**src/rtl/run_sequencer.sv**
```systemverilog
// rtl/run_sequencer.sv - Run burst sequencer driving a 2-bit counter FSM, with optional
// reference-model checker enabled by RUNSEQ_CHECK_EN.
module run_sequencer (
  input  logic       Clk,
  input  logic       Reset,
  input  logic       Start,
  input  logic [7:0] Len,
  input  logic       Pause,
  input  logic       Y,
  output logic       Run,
  output logic       Busy,
  output logic       Done,
  output logic [7:0] YCount,
  output logic       Mismatch,
  output logic [1:0] State
);

  typedef enum logic [1:0] {
    IDLE  = 2'd0,
    RUN   = 2'd1,
    PAUSE = 2'd2,
    DONE  = 2'd3
  } state_e;

  state_e     state_q, state_d;
  logic [7:0] remaining_q, remaining_d;
  logic [7:0] ycount_q, ycount_d;

  always_ff @(posedge Clk or posedge Reset) begin
    if (Reset) begin
      state_q     <= IDLE;
      remaining_q <= 8'd0;
      ycount_q    <= 8'd0;
    end else begin
      state_q     <= state_d;
      remaining_q <= remaining_d;
      ycount_q    <= ycount_d;
    end
  end

  always_comb begin
    state_d     = state_q;
    remaining_d = remaining_q;
    ycount_d    = ycount_q;
    if (Run && Y && (ycount_q != 8'hFF)) begin
      ycount_d = ycount_q + 8'd1;
    end
    case (state_q)
      IDLE: begin
        if (Start) begin
          ycount_d = 8'd0;
          if (Len != 8'd0) begin
            remaining_d = Len;
            state_d     = RUN;
          end else begin
            state_d = DONE;
          end
        end
      end
      RUN: begin
        // The last counting cycle wins over a pause request.
        remaining_d = remaining_q - 8'd1;
        if (remaining_q == 8'd1) begin
          state_d = DONE;
        end else if (Pause) begin
          state_d = PAUSE;
        end
      end
      PAUSE: begin
        if (!Pause) begin
          state_d = RUN;
        end
      end
      DONE: begin
        state_d = IDLE;
      end
      default: begin
        state_d = IDLE;
      end
    endcase
  end

  assign Run    = (state_q == RUN);
  assign Busy   = (state_q != IDLE);
  assign Done   = (state_q == DONE);
  assign YCount = ycount_q;

`ifdef RUNSEQ_CHECK_EN
  logic [1:0] model_q, model_d;
  logic       mismatch_q, mismatch_d;
  logic       start_accept;
  logic       exp_y;

  assign start_accept = (state_q == IDLE) && Start;
  assign exp_y        = Run && (model_q[1] || model_q[0]);

  always_ff @(posedge Clk or posedge Reset) begin
    if (Reset) begin
      model_q    <= 2'd0;
      mismatch_q <= 1'b0;
    end else begin
      model_q    <= model_d;
      mismatch_q <= mismatch_d;
    end
  end

  // Model state persists across bursts; only counting cycles advance it.
  always_comb begin
    model_d    = model_q;
    mismatch_d = mismatch_q;
    if (Run) begin
      model_d = model_q + 2'd1;
    end
    if (start_accept) begin
      mismatch_d = 1'b0;
    end else if (Y != exp_y) begin
      mismatch_d = 1'b1;
    end
  end

  assign Mismatch = mismatch_q;
  assign State    = model_q;
`else
  assign Mismatch = 1'b0;
  assign State    = 2'b00;
`endif

endmodule

```
**config.mk**
```make
export PLATFORM = asap7
export DESIGN_NAME = run_sequencer
export DESIGN_NICKNAME = d
export VERILOG_FILES = /design/src/rtl/run_sequencer.sv
export SDC_FILE = /design/constraint.sdc
export NUM_CORES = 1
export LEC_CHECK = 0
export BUFFER_PORTS_ARGS = -buffer_cell BUFx3_ASAP7_75t_R
export CAP_MARGIN = 40
export CORE_MARGIN = 1
export CORE_UTILIZATION = 40
export CORNER = BC
export CTS_CLUSTER_SIZE = 20
export DETAILED_ROUTE_END_ITERATION = 10
export GPL_ROUTABILITY_DRIVEN = 1
export HOLD_SLACK_MARGIN = 12.0
export PLACE_DENSITY = 0.6
export SLEW_MARGIN = 20
export SYNTH_ARGS = -nofsm -noshare
export SYNTH_HDL_FRONTEND = slang
export SYNTH_SLANG_ARGS = --single-unit
```
**constraint.sdc**
```tcl
# times in ps, capacitances in fF
create_clock -name Clk -period 210 [get_ports Clk]
set_input_delay 31.5 -clock Clk [delete_from_list [all_inputs] [get_ports Clk]]
set_output_delay 31.5 -clock Clk [all_outputs]
set_load 0.5 [all_outputs]
```
==> results of run 1 <==
==> per-stage QoR <==
| step | hold slack [ps] | power (mW) |
|---|---|---|
| finish | 17.0 | 0.733 |
| global route | 15.9 | 0.758 |
| CTS | 16.6 | 0.734 |
| detailed placement | 38.8 | 0.651 |
| global placement | 40.0 | 0.648 |
| floorplan | 32.5 | 0.561 |
==> state kept, by name, summed over array words and instances (netlist names) <==
register,cells
YCount,8
remaining_q,8
state_q,2
==> layer usage <==
layer	GRT usage [%]	part of all wire, %	up-vias
M1	-	-	564
M2	12.8	35	832
M3	13.2	52	91
M4	1.94	8.7	17
M5	2.60	4.0	0
M6	0	0	0
M7	0	0	-
==> power by group <==
| group | total, mW | switching [mW] | internal (mW) |
|---|---|---|---|
| Combinational | 0.426 | 0.224 | 0.202 |
| Clock | 0.0821 | 0.0414 | 0.0407 |
| Sequential | 0.225 | 0.0469 | 0.178 |
| Total | 0.733 | 0.312 | 0.421 |
==> cell usage after synthesis (all sizes together) <==
cell type	number	area, um^2
AOI22	2	0.292
OAI22	6	0.875
AND4	2	0.204
BUF	8	0.656
NOR2	7	0.612
AND2	2	0.175
OA211	7	0.816
OR3	4	0.350
AOI211	1	0.175
AO32	1	0.117
OA22	2	0.292
NAND2	6	0.642
OR5	1	0.117
AOI21	5	0.583
OR4	7	0.744
TIEHI	1	0.0437
OA21	6	0.612
INV	18	0.787
OR2	2	0.175
AO21	9	0.802
AND5	4	0.467
DFFASRHQN	18	6.82
NAND3	1	0.160
TIELO	1	0.0437
AND3	15	1.31
==> worst max-delay path: stages (launching register included) <==
cell	delay (ps)
DFFASRHQNx1	47
INVx1	25
NAND2x1	20
INVx1	18
BUFx3	17
==> area by class of cell <==
type | instances | area (um^2) | share of cell area, %
clock buffers | 4 | 0.394 | 1.74
inverters | 18 | 0.787 | 3.48
multi-input cells | 90 | 9.52 | 42.1
flip-flops and latches | 18 | 6.82 | 30.2
well taps | 48 | 1.40 | 6.19
tie cells | 21 | 0.919 | 4.06
repair buffers | 32 | 2.78 | 12.3
==> path summary, 6_finish.rpt <==
check	to	slack, ps	cells past startpoint
min reg2reg	remaining_q[6]	40	1
min in group asynchronous	remaining_q[4]	19	2
max	Run	17	4
max reg2reg	YCount[1]	19	4
max in group asynchronous	state_q[0]	169	2
min	remaining_q[5]	17	4
==> cells by family (layout without fill, tap and decap cells) <==
kind of cell	after synthesis	count (layout)	synth area share (%)
buffers and inverters	26	54	8.08
DFF	18	18	38.2
and+or+nand+nor	51	51	27.7
AOI/OAI and AO/OA	39	39	25.5
other	2	21	0.489
==> what timing repair did <==
action,in CTS,in global routing
hold buffers,5,0
setup buffers,0,0
hold endpoints to repair,5,0
==> reports/metrics.yaml, run 1 <==
postRouteAntennaNets: 0
postLayoutCoreUtil_pct: 52.6
ys_ff_latch: 18
fillers: 252
most-common-layout-cells: "26 x BUFx3, 18 x DFFASRHQNx1, 18 x TIEHIx1, 18 x INVx1, 15 x AND3x1"
first_iter_violations: 26
hold_viol_final: 0
cap_violations: 0
yosys_warnings: 1
rows: 24
core_region_area_um2: 43.0
fin_tns_setup_ps: 0
syn_avg_cell_area_um2: 0.131
port_buffers: 23
cp_data_required_time_ps: 179
crit_type: "flop to output pin"
r2r-start: "YCount[3]"
grt_pass1_wl_um: 623
setup_viol: 0
wl_m4_um: 33
mostFrequentLayoutCell: "BUFx3"
htree_levels: 1
diodes: 0
place_worst_setup_slack_ps: 21.4
area_delta_synth_final_pct: 26.6
syn_area_um2: 17.9
fin_area_um2: 22.6
placed_cells: 222
netlist_instances: 136
synthDistinctLibCells: 29
dieArea_um2: 75.4
cp-start-kind: "flop"
grt_pass1_vias: 1410
wire_per_inst_um: 1.64
post_cts_resized: 0
clock_path_buffers: 2
p_per_area_nw_per_um2: 32400
wl_m3_um: 197
place_congestion: 0.491
viasPerCell: 6.51
cts_sinks: 18
ios: 27
drv_slew: 0
fin_crit_sh_pct: 92.1
max_slew_margin_pct: 64.1
die_w_um: 8.68
die_h_um: 8.68
drc: 0
cts-buffers-inserted: 3
p_leak_nw: 11.1
start_util_pct: 41.5
status: "completed"
crit_path_start: "state_q[0]"
fin_crit_ps: 193
cts_root_buf: "BUFx2"
max_slew.worst_pin.slew_ps: 115
clk_pin_slew_worst_paths_ps: 24
wl_m2_um: 132
grt_util_all_layers_pct: 6.29
place_area_um2: 21.9
worstHoldStart: "Len[5]"
vias: 1504
ir_drop_v: 0.00575
nNetsFinal: 197
clk_latency_ps: 34
hpwlAfterDp_um: 292
synth-seq-area-share_pct: 38.2
finClkSkew_ps: 2.86
clock.fmax_mhz: 5170
rsz0062_at_grt: "no"
drive_above_1_share_pct: 32.8
cp_max_fo: 9
wl_um: 379
grt_overflow: 0
cp-end-kind: "output pin"
finalNonFillerCells: 231
first_pass_iters: 3
grt_max_degree: 19
cp.arrival_ps: 162
setup_ws_ps: 16.6
tritoncts: "done"
hp-class: "input pin to flop"
(Power assumes the default switching activity.)
==> run 2, diff against run 1 <==
==> constraint.sdc (replaced) <==
# times in ps, capacitances in fF
create_clock -name Clk -period 180 [get_ports Clk]
set_input_delay 27 -clock Clk [delete_from_list [all_inputs] [get_ports Clk]]
set_output_delay 27 -clock Clk [all_outputs]
set_load 0.5 [all_outputs]
==> run 2 against run 1 <==
  * Register-to-register slack lost 15 ps
  * Flip-flop and latch count is the same
  * Sequential power grew 13%
  * Die area is the same
  * Count of clock-buffer cells in the layout shrank 1
  * Combinational power grew 29%
  * Cell count grew 4.3%
  * Clock skew shrank 0.42 ps
  * Highest routed layer unchanged
  * Via count grew 0.20%
  * Clock power shrank 18%
  * Largest power group unchanged
  * Sequential share of layout area shrank 1.2 points
==> reports/metrics.yaml, run 2 (same netlist as run 1, synthesis figures left out) <==
clock_path_buffers: 2
first_pass_iters: 3
cts_sinks: 18
first_iter_violations: 32
hold_slack_ps: 13.3
viasPerCell: 6.25
fin_crit_sh_pct: 97.8
grt_pass1_vias: 1462
cp-end-kind: "flop"
hp-class: "input pin to flop"
hpwlAfterDp_um: 298
max_slew_margin_pct: 64.9
p_per_area_nw_per_um2: 36900
clk_pin_slew_worst_paths_ps: 22
setup_ws_ps: 3.98
grt_pass1_wl_um: 621
core_region_area_um2: 43.0
diodes: 0
start_util_pct: 41.5
rows: 24
fillers: 241
hold_viol_final: 0
wire_per_inst_um: 1.57
fin_area_um2: 23.6
place_congestion: 0.518
nNetsFinal: 208
tritoncts: "done"
crit_type: "flop to flop"
grt_max_degree: 19
grt_overflow: 0
cts_root_buf: "BUFx2"
finClkSkew_ps: 2.44
postLayoutCoreUtil_pct: 54.8
place_worst_setup_slack_ps: 2.82
vias: 1507
htree_levels: 1
wl_um: 378
grt_util_all_layers_pct: 6.26
most-common-layout-cells: "36 x BUFx3, 18 x DFFASRHQNx1, 18 x TIEHIx1"
port_buffers: 23
dieArea_um2: 75.4
max_slew.worst_pin.slew_ps: 112
status: "completed"
drive_above_1_share_pct: 38.3
p_leak_nw: 12.4
rsz0062_at_grt: "no"
die_w_um: 8.68
cts-buffers-inserted: 3
die_h_um: 8.68
area_delta_synth_final_pct: 31.9
cp.arrival_ps: 196
drc: 0
cap_violations: 0
setup_viol: 0
cp_data_required_time_ps: 200
fin_tns_setup_ps: 0
cp_max_fo: 10
ir_drop_v: 0.00568
clk_latency_ps: 33
mostFrequentLayoutCell: "BUFx3"
place_area_um2: 22.8
fin_crit_ps: 176
drv_slew: 0
postRouteAntennaNets: 0
cp-start-kind: "flop"
clock.fmax_mhz: 5680
ios: 27
## run 2: worst max-delay path, stage by stage, from the launching register on
cell and delay [ps]:
DFFASRHQNx1 50, BUFx6f 20, NAND2x2 10, OR3x1 34, OA211x2 36, OAI22x1 11
## run 2: timing repair
| item | CTS | global route |
|---|---|---|
| gates resized for setup | 2 | 2 |
| endpoints found under the setup margin | 1 | 3 |
| gates cloned | 0 | 0 |
| setup buffers | 1 | 0 |
| hold buffers | 5 | 0 |
| hold endpoints to repair | 5 | 0 |
## run 2: power by group
part	internal [mW]	switching, mW
sequential	0.207	0.0461
clock	0.0228	0.0446
combinational	0.268	0.281
## run 2: layout make-up
| class | count | area (um^2) | area share, % |
|---|---|---|---|
| clock buffer | 3 | 0.219 | 0.928 |
| inverter | 18 | 0.816 | 3.46 |
| multi-input combinational | 90 | 9.59 | 40.7 |
| sequential | 18 | 6.82 | 28.9 |
| tap | 48 | 1.40 | 5.94 |
| tie | 21 | 0.919 | 3.90 |
| timing repair buffer | 43 | 3.81 | 16.1 |
## run 2: metal layers
metal / share of wire (%) / global-route usage [%] / wire (um)
M2: 37 / 12.5 / 139
M3: 52 / 13.5 / 196
M4: 7.1 / 1.84 / 27
M5: 4.0 / 2.49 / 15
M6: 0 / 0 / 0
M7: 0 / 0 / 0
## run 2: final timing paths
path / cells past startpoint / end / slack, ps / start
max in group asynchronous: 2 / state_q[0] / 144 / Reset
worst max-delay path: 5 / remaining_q[2] / 4 / state_q[0]
worst max register to register: 5 / remaining_q[2] / 4 / state_q[0]
worst min-delay path: 4 / remaining_q[5] / 13 / Len[5]
min in group asynchronous: 2 / remaining_q[2] / 16 / Reset
worst min register to register: 1 / remaining_q[6] / 40 / remaining_q[6]
## run 2: per-stage QoR
| stage | cells | power (mW) |
|---|---|---|
| 2_1_floorplan | 155 | 0.655 |
| 3_3_place_gp | 232 | 0.786 |
| 3_5_place_dp | 232 | 0.787 |
| 4_1_cts | 241 | 0.871 |
| 5_1_grt | 241 | 0.901 |
| 6_report | 241 | 0.870 |
==> run 3, diff against run 2 <==
--- a/config.mk
+++ b/config.mk
@@ -5,16 +5,17 @@
 export SDC_FILE = /design/constraint.sdc
 export NUM_CORES = 1
 export LEC_CHECK = 0
+export ABC_CLOCK_PERIOD_IN_PS = 204
 export BUFFER_PORTS_ARGS = -buffer_cell BUFx3_ASAP7_75t_R
 export CAP_MARGIN = 40
 export CORE_MARGIN = 1
-export CORE_UTILIZATION = 40
+export CORE_UTILIZATION = 59
 export CORNER = BC
 export CTS_CLUSTER_SIZE = 20
 export DETAILED_ROUTE_END_ITERATION = 10
 export GPL_ROUTABILITY_DRIVEN = 1
 export HOLD_SLACK_MARGIN = 12.0
-export PLACE_DENSITY = 0.6
+export PLACE_DENSITY = 0.83
 export SLEW_MARGIN = 20
 export SYNTH_ARGS = -nofsm -noshare
 export SYNTH_HDL_FRONTEND = slang
==> constraint.sdc (replaced) <==
# times in ps, capacitances in fF
create_clock -name Clk -period 204 [get_ports Clk]
set_input_delay 30.6 -clock Clk [delete_from_list [all_inputs] [get_ports Clk]]
set_output_delay 30.6 -clock Clk [all_outputs]
set_load 0.5 [all_outputs]
==> run 3 against run 2 <==
  * Total power down 13%
  * Cell count is 6.6% lower
  * Worst setup slack better by 4.7 ps
  * Count of clock-buffer cells in the layout rose by 1
  * Largest power group unchanged
==> reports/metrics.yaml, run 3 (same netlist as run 1, synthesis figures left out) <==
status: "completed"
grt_overflow: 0
max_slew_margin_pct: 64.8
cp.arrival_ps: 165
clock.fmax_mhz: 5120
fin_crit_ps: 195
cap_violations: 0
placed_cells: 216
start_util_pct: 60.7
slowest_delay_ps: 55
htree_levels: 1
most-common-layout-cells: "29 x BUFx3, 18 x DFFASRHQNx1, 18 x TIEHIx1, 18 x INVx1, 15 x AND3x1"
worst-path-buf-inv: 3
wl_um: 372
rsz0062_at_grt: "no"
ios: 27
hp-class: "input pin to flop"
p_leak_nw: 11.2
clk_pin_slew_worst_paths_ps: 24
ir_drop_v: 0.0124
grt_busiest_layer: "M2"
postRouteAntennaNets: 0
place_area_um2: 21.8
diodes: 0
post_cts_resized: 0
hold_slack_ps: 16.5
wire_per_inst_um: 1.65
cp_common_cell: "BUFx3"
power.clock.fraction_pct: 11.3
p_seq_share_pct: 31.3
power_switching_uw: 322
clk_latency_ps: 34
port_buffers: 23
p_int_uw: 434
cts_root_buf: "BUFx2"
grt_util_all_layers_pct: 8.34
fin_tns_setup_ps: 0
hpwlAfterDp_um: 277
crit_path_cell_trace: "BUFx3, NAND2x1, INVx1, BUFx3"
place_congestion: 0.531
nNetsFinal: 199
fin_crit_sh_pct: 95.8
place_worst_setup_slack_ps: 15.7
core_region_area_um2: 29.5
cp_slowest_cell: "DFFASRHQNx1"
sw_frac_of_total_pct: 42.6
grt_pass1_vias: 1421
use_m4_pct: 2.10
hold_viol_final: 0
rows: 20
crit_type: "flop to output pin"
drv_slew: 0
cp-start-kind: "flop"
cts-buffers-inserted: 3
tritoncts: "done"
cp_data_required_time_ps: 173
vias: 1501
first_iter_violations: 48
gr-usage-m3_pct: 16.9
clock_path_buffers: 2
max_slew.worst_pin.slew_ps: 113
setup_ws_ps: 8.63
fin_area_um2: 22.5
die_w_um: 7.50
drc: 0
finClkSkew_ps: 2.42
first_pass_iters: 3
area_delta_synth_final_pct: 25.9
viasPerCell: 6.67
pwr-share-comb_pct: 57.4
crit_family: "buffers and inverters"
postLayoutCoreUtil_pct: 76.4
p_per_area_nw_per_um2: 33600
grt_pass1_wl_um: 623
cp_max_fo: 11
drive_above_1_share_pct: 33.5
finalNonFillerCells: 225
grt_max_degree: 19
die_h_um: 7.50
cp-end-kind: "output pin"
p_total_uw: 756
mostFrequentLayoutCell: "BUFx3"
dieArea_um2: 56.3
cts_sinks: 18
use_m2_pct: 18.5
setup_viol: 0
## run 3: changes by cell type in the layout (fill, tap and decap cells not counted), sizes merged
| cell | previous run | this run |
|---|---|---|
| BUF | 46 | 38 |
## run 3: worst reg2reg max path, stage by stage, from the launching register on
cell and delay (ps):
DFFASRHQNx1 49, OR4x2 41, OR4x1 48, NAND2x1 21, AND3x1 21
## run 3: path summary, 6_finish.rpt
check	startpoint	endpoint	slack (ps)	cells after the start
max reg2reg	YCount[3]	YCount[1]	13	4
max	state_q[1]	Run	9	4
min in group asynchronous	Reset	remaining_q[4]	19	2
max in group asynchronous	Reset	state_q[0]	166	2
min	Len[5]	remaining_q[5]	16	4
min reg2reg	remaining_q[6]	remaining_q[6]	41	1
## run 3: cell type report
| class | instances | area [um^2] |
|---|---|---|
| Timing Repair Buffer | 34 | 2.90 |
| Multi-Input combinational cell | 90 | 9.52 |
| Sequential cell | 18 | 6.82 |
| Fill cell | 153 | 6.94 |
| Inverter | 18 | 0.787 |
| Tap cell | 40 | 1.17 |
| Clock buffer | 4 | 0.394 |
| Tie cell | 21 | 0.919 |
## run 3: repair_timing
item                                    4_1_cts  5_1_grt
endpoints found under the setup margin        0        0
setup buffers                                 0        0
hold buffers                                  5        0
endpoints found under the hold margin         5        0
## run 3: power by group through the flow
stage | Sequential [mW] | Clock [mW] | Combinational (mW)
after floorplan | 0.229 | 0 | 0.349
after global placement | 0.237 | 0 | 0.424
after detailed placement | 0.238 | 0 | 0.428
after CTS | 0.235 | 0.0860 | 0.431
after global routing | 0.239 | 0.0899 | 0.450
final | 0.236 | 0.0854 | 0.434
## run 3: metal layers
layer  up-vias  routed length [um]
M7           -                   0
M6           0                   0
M3         130                 184
M1         568                   -
M2         781                 132
M4          22                  40
M5           0                  16
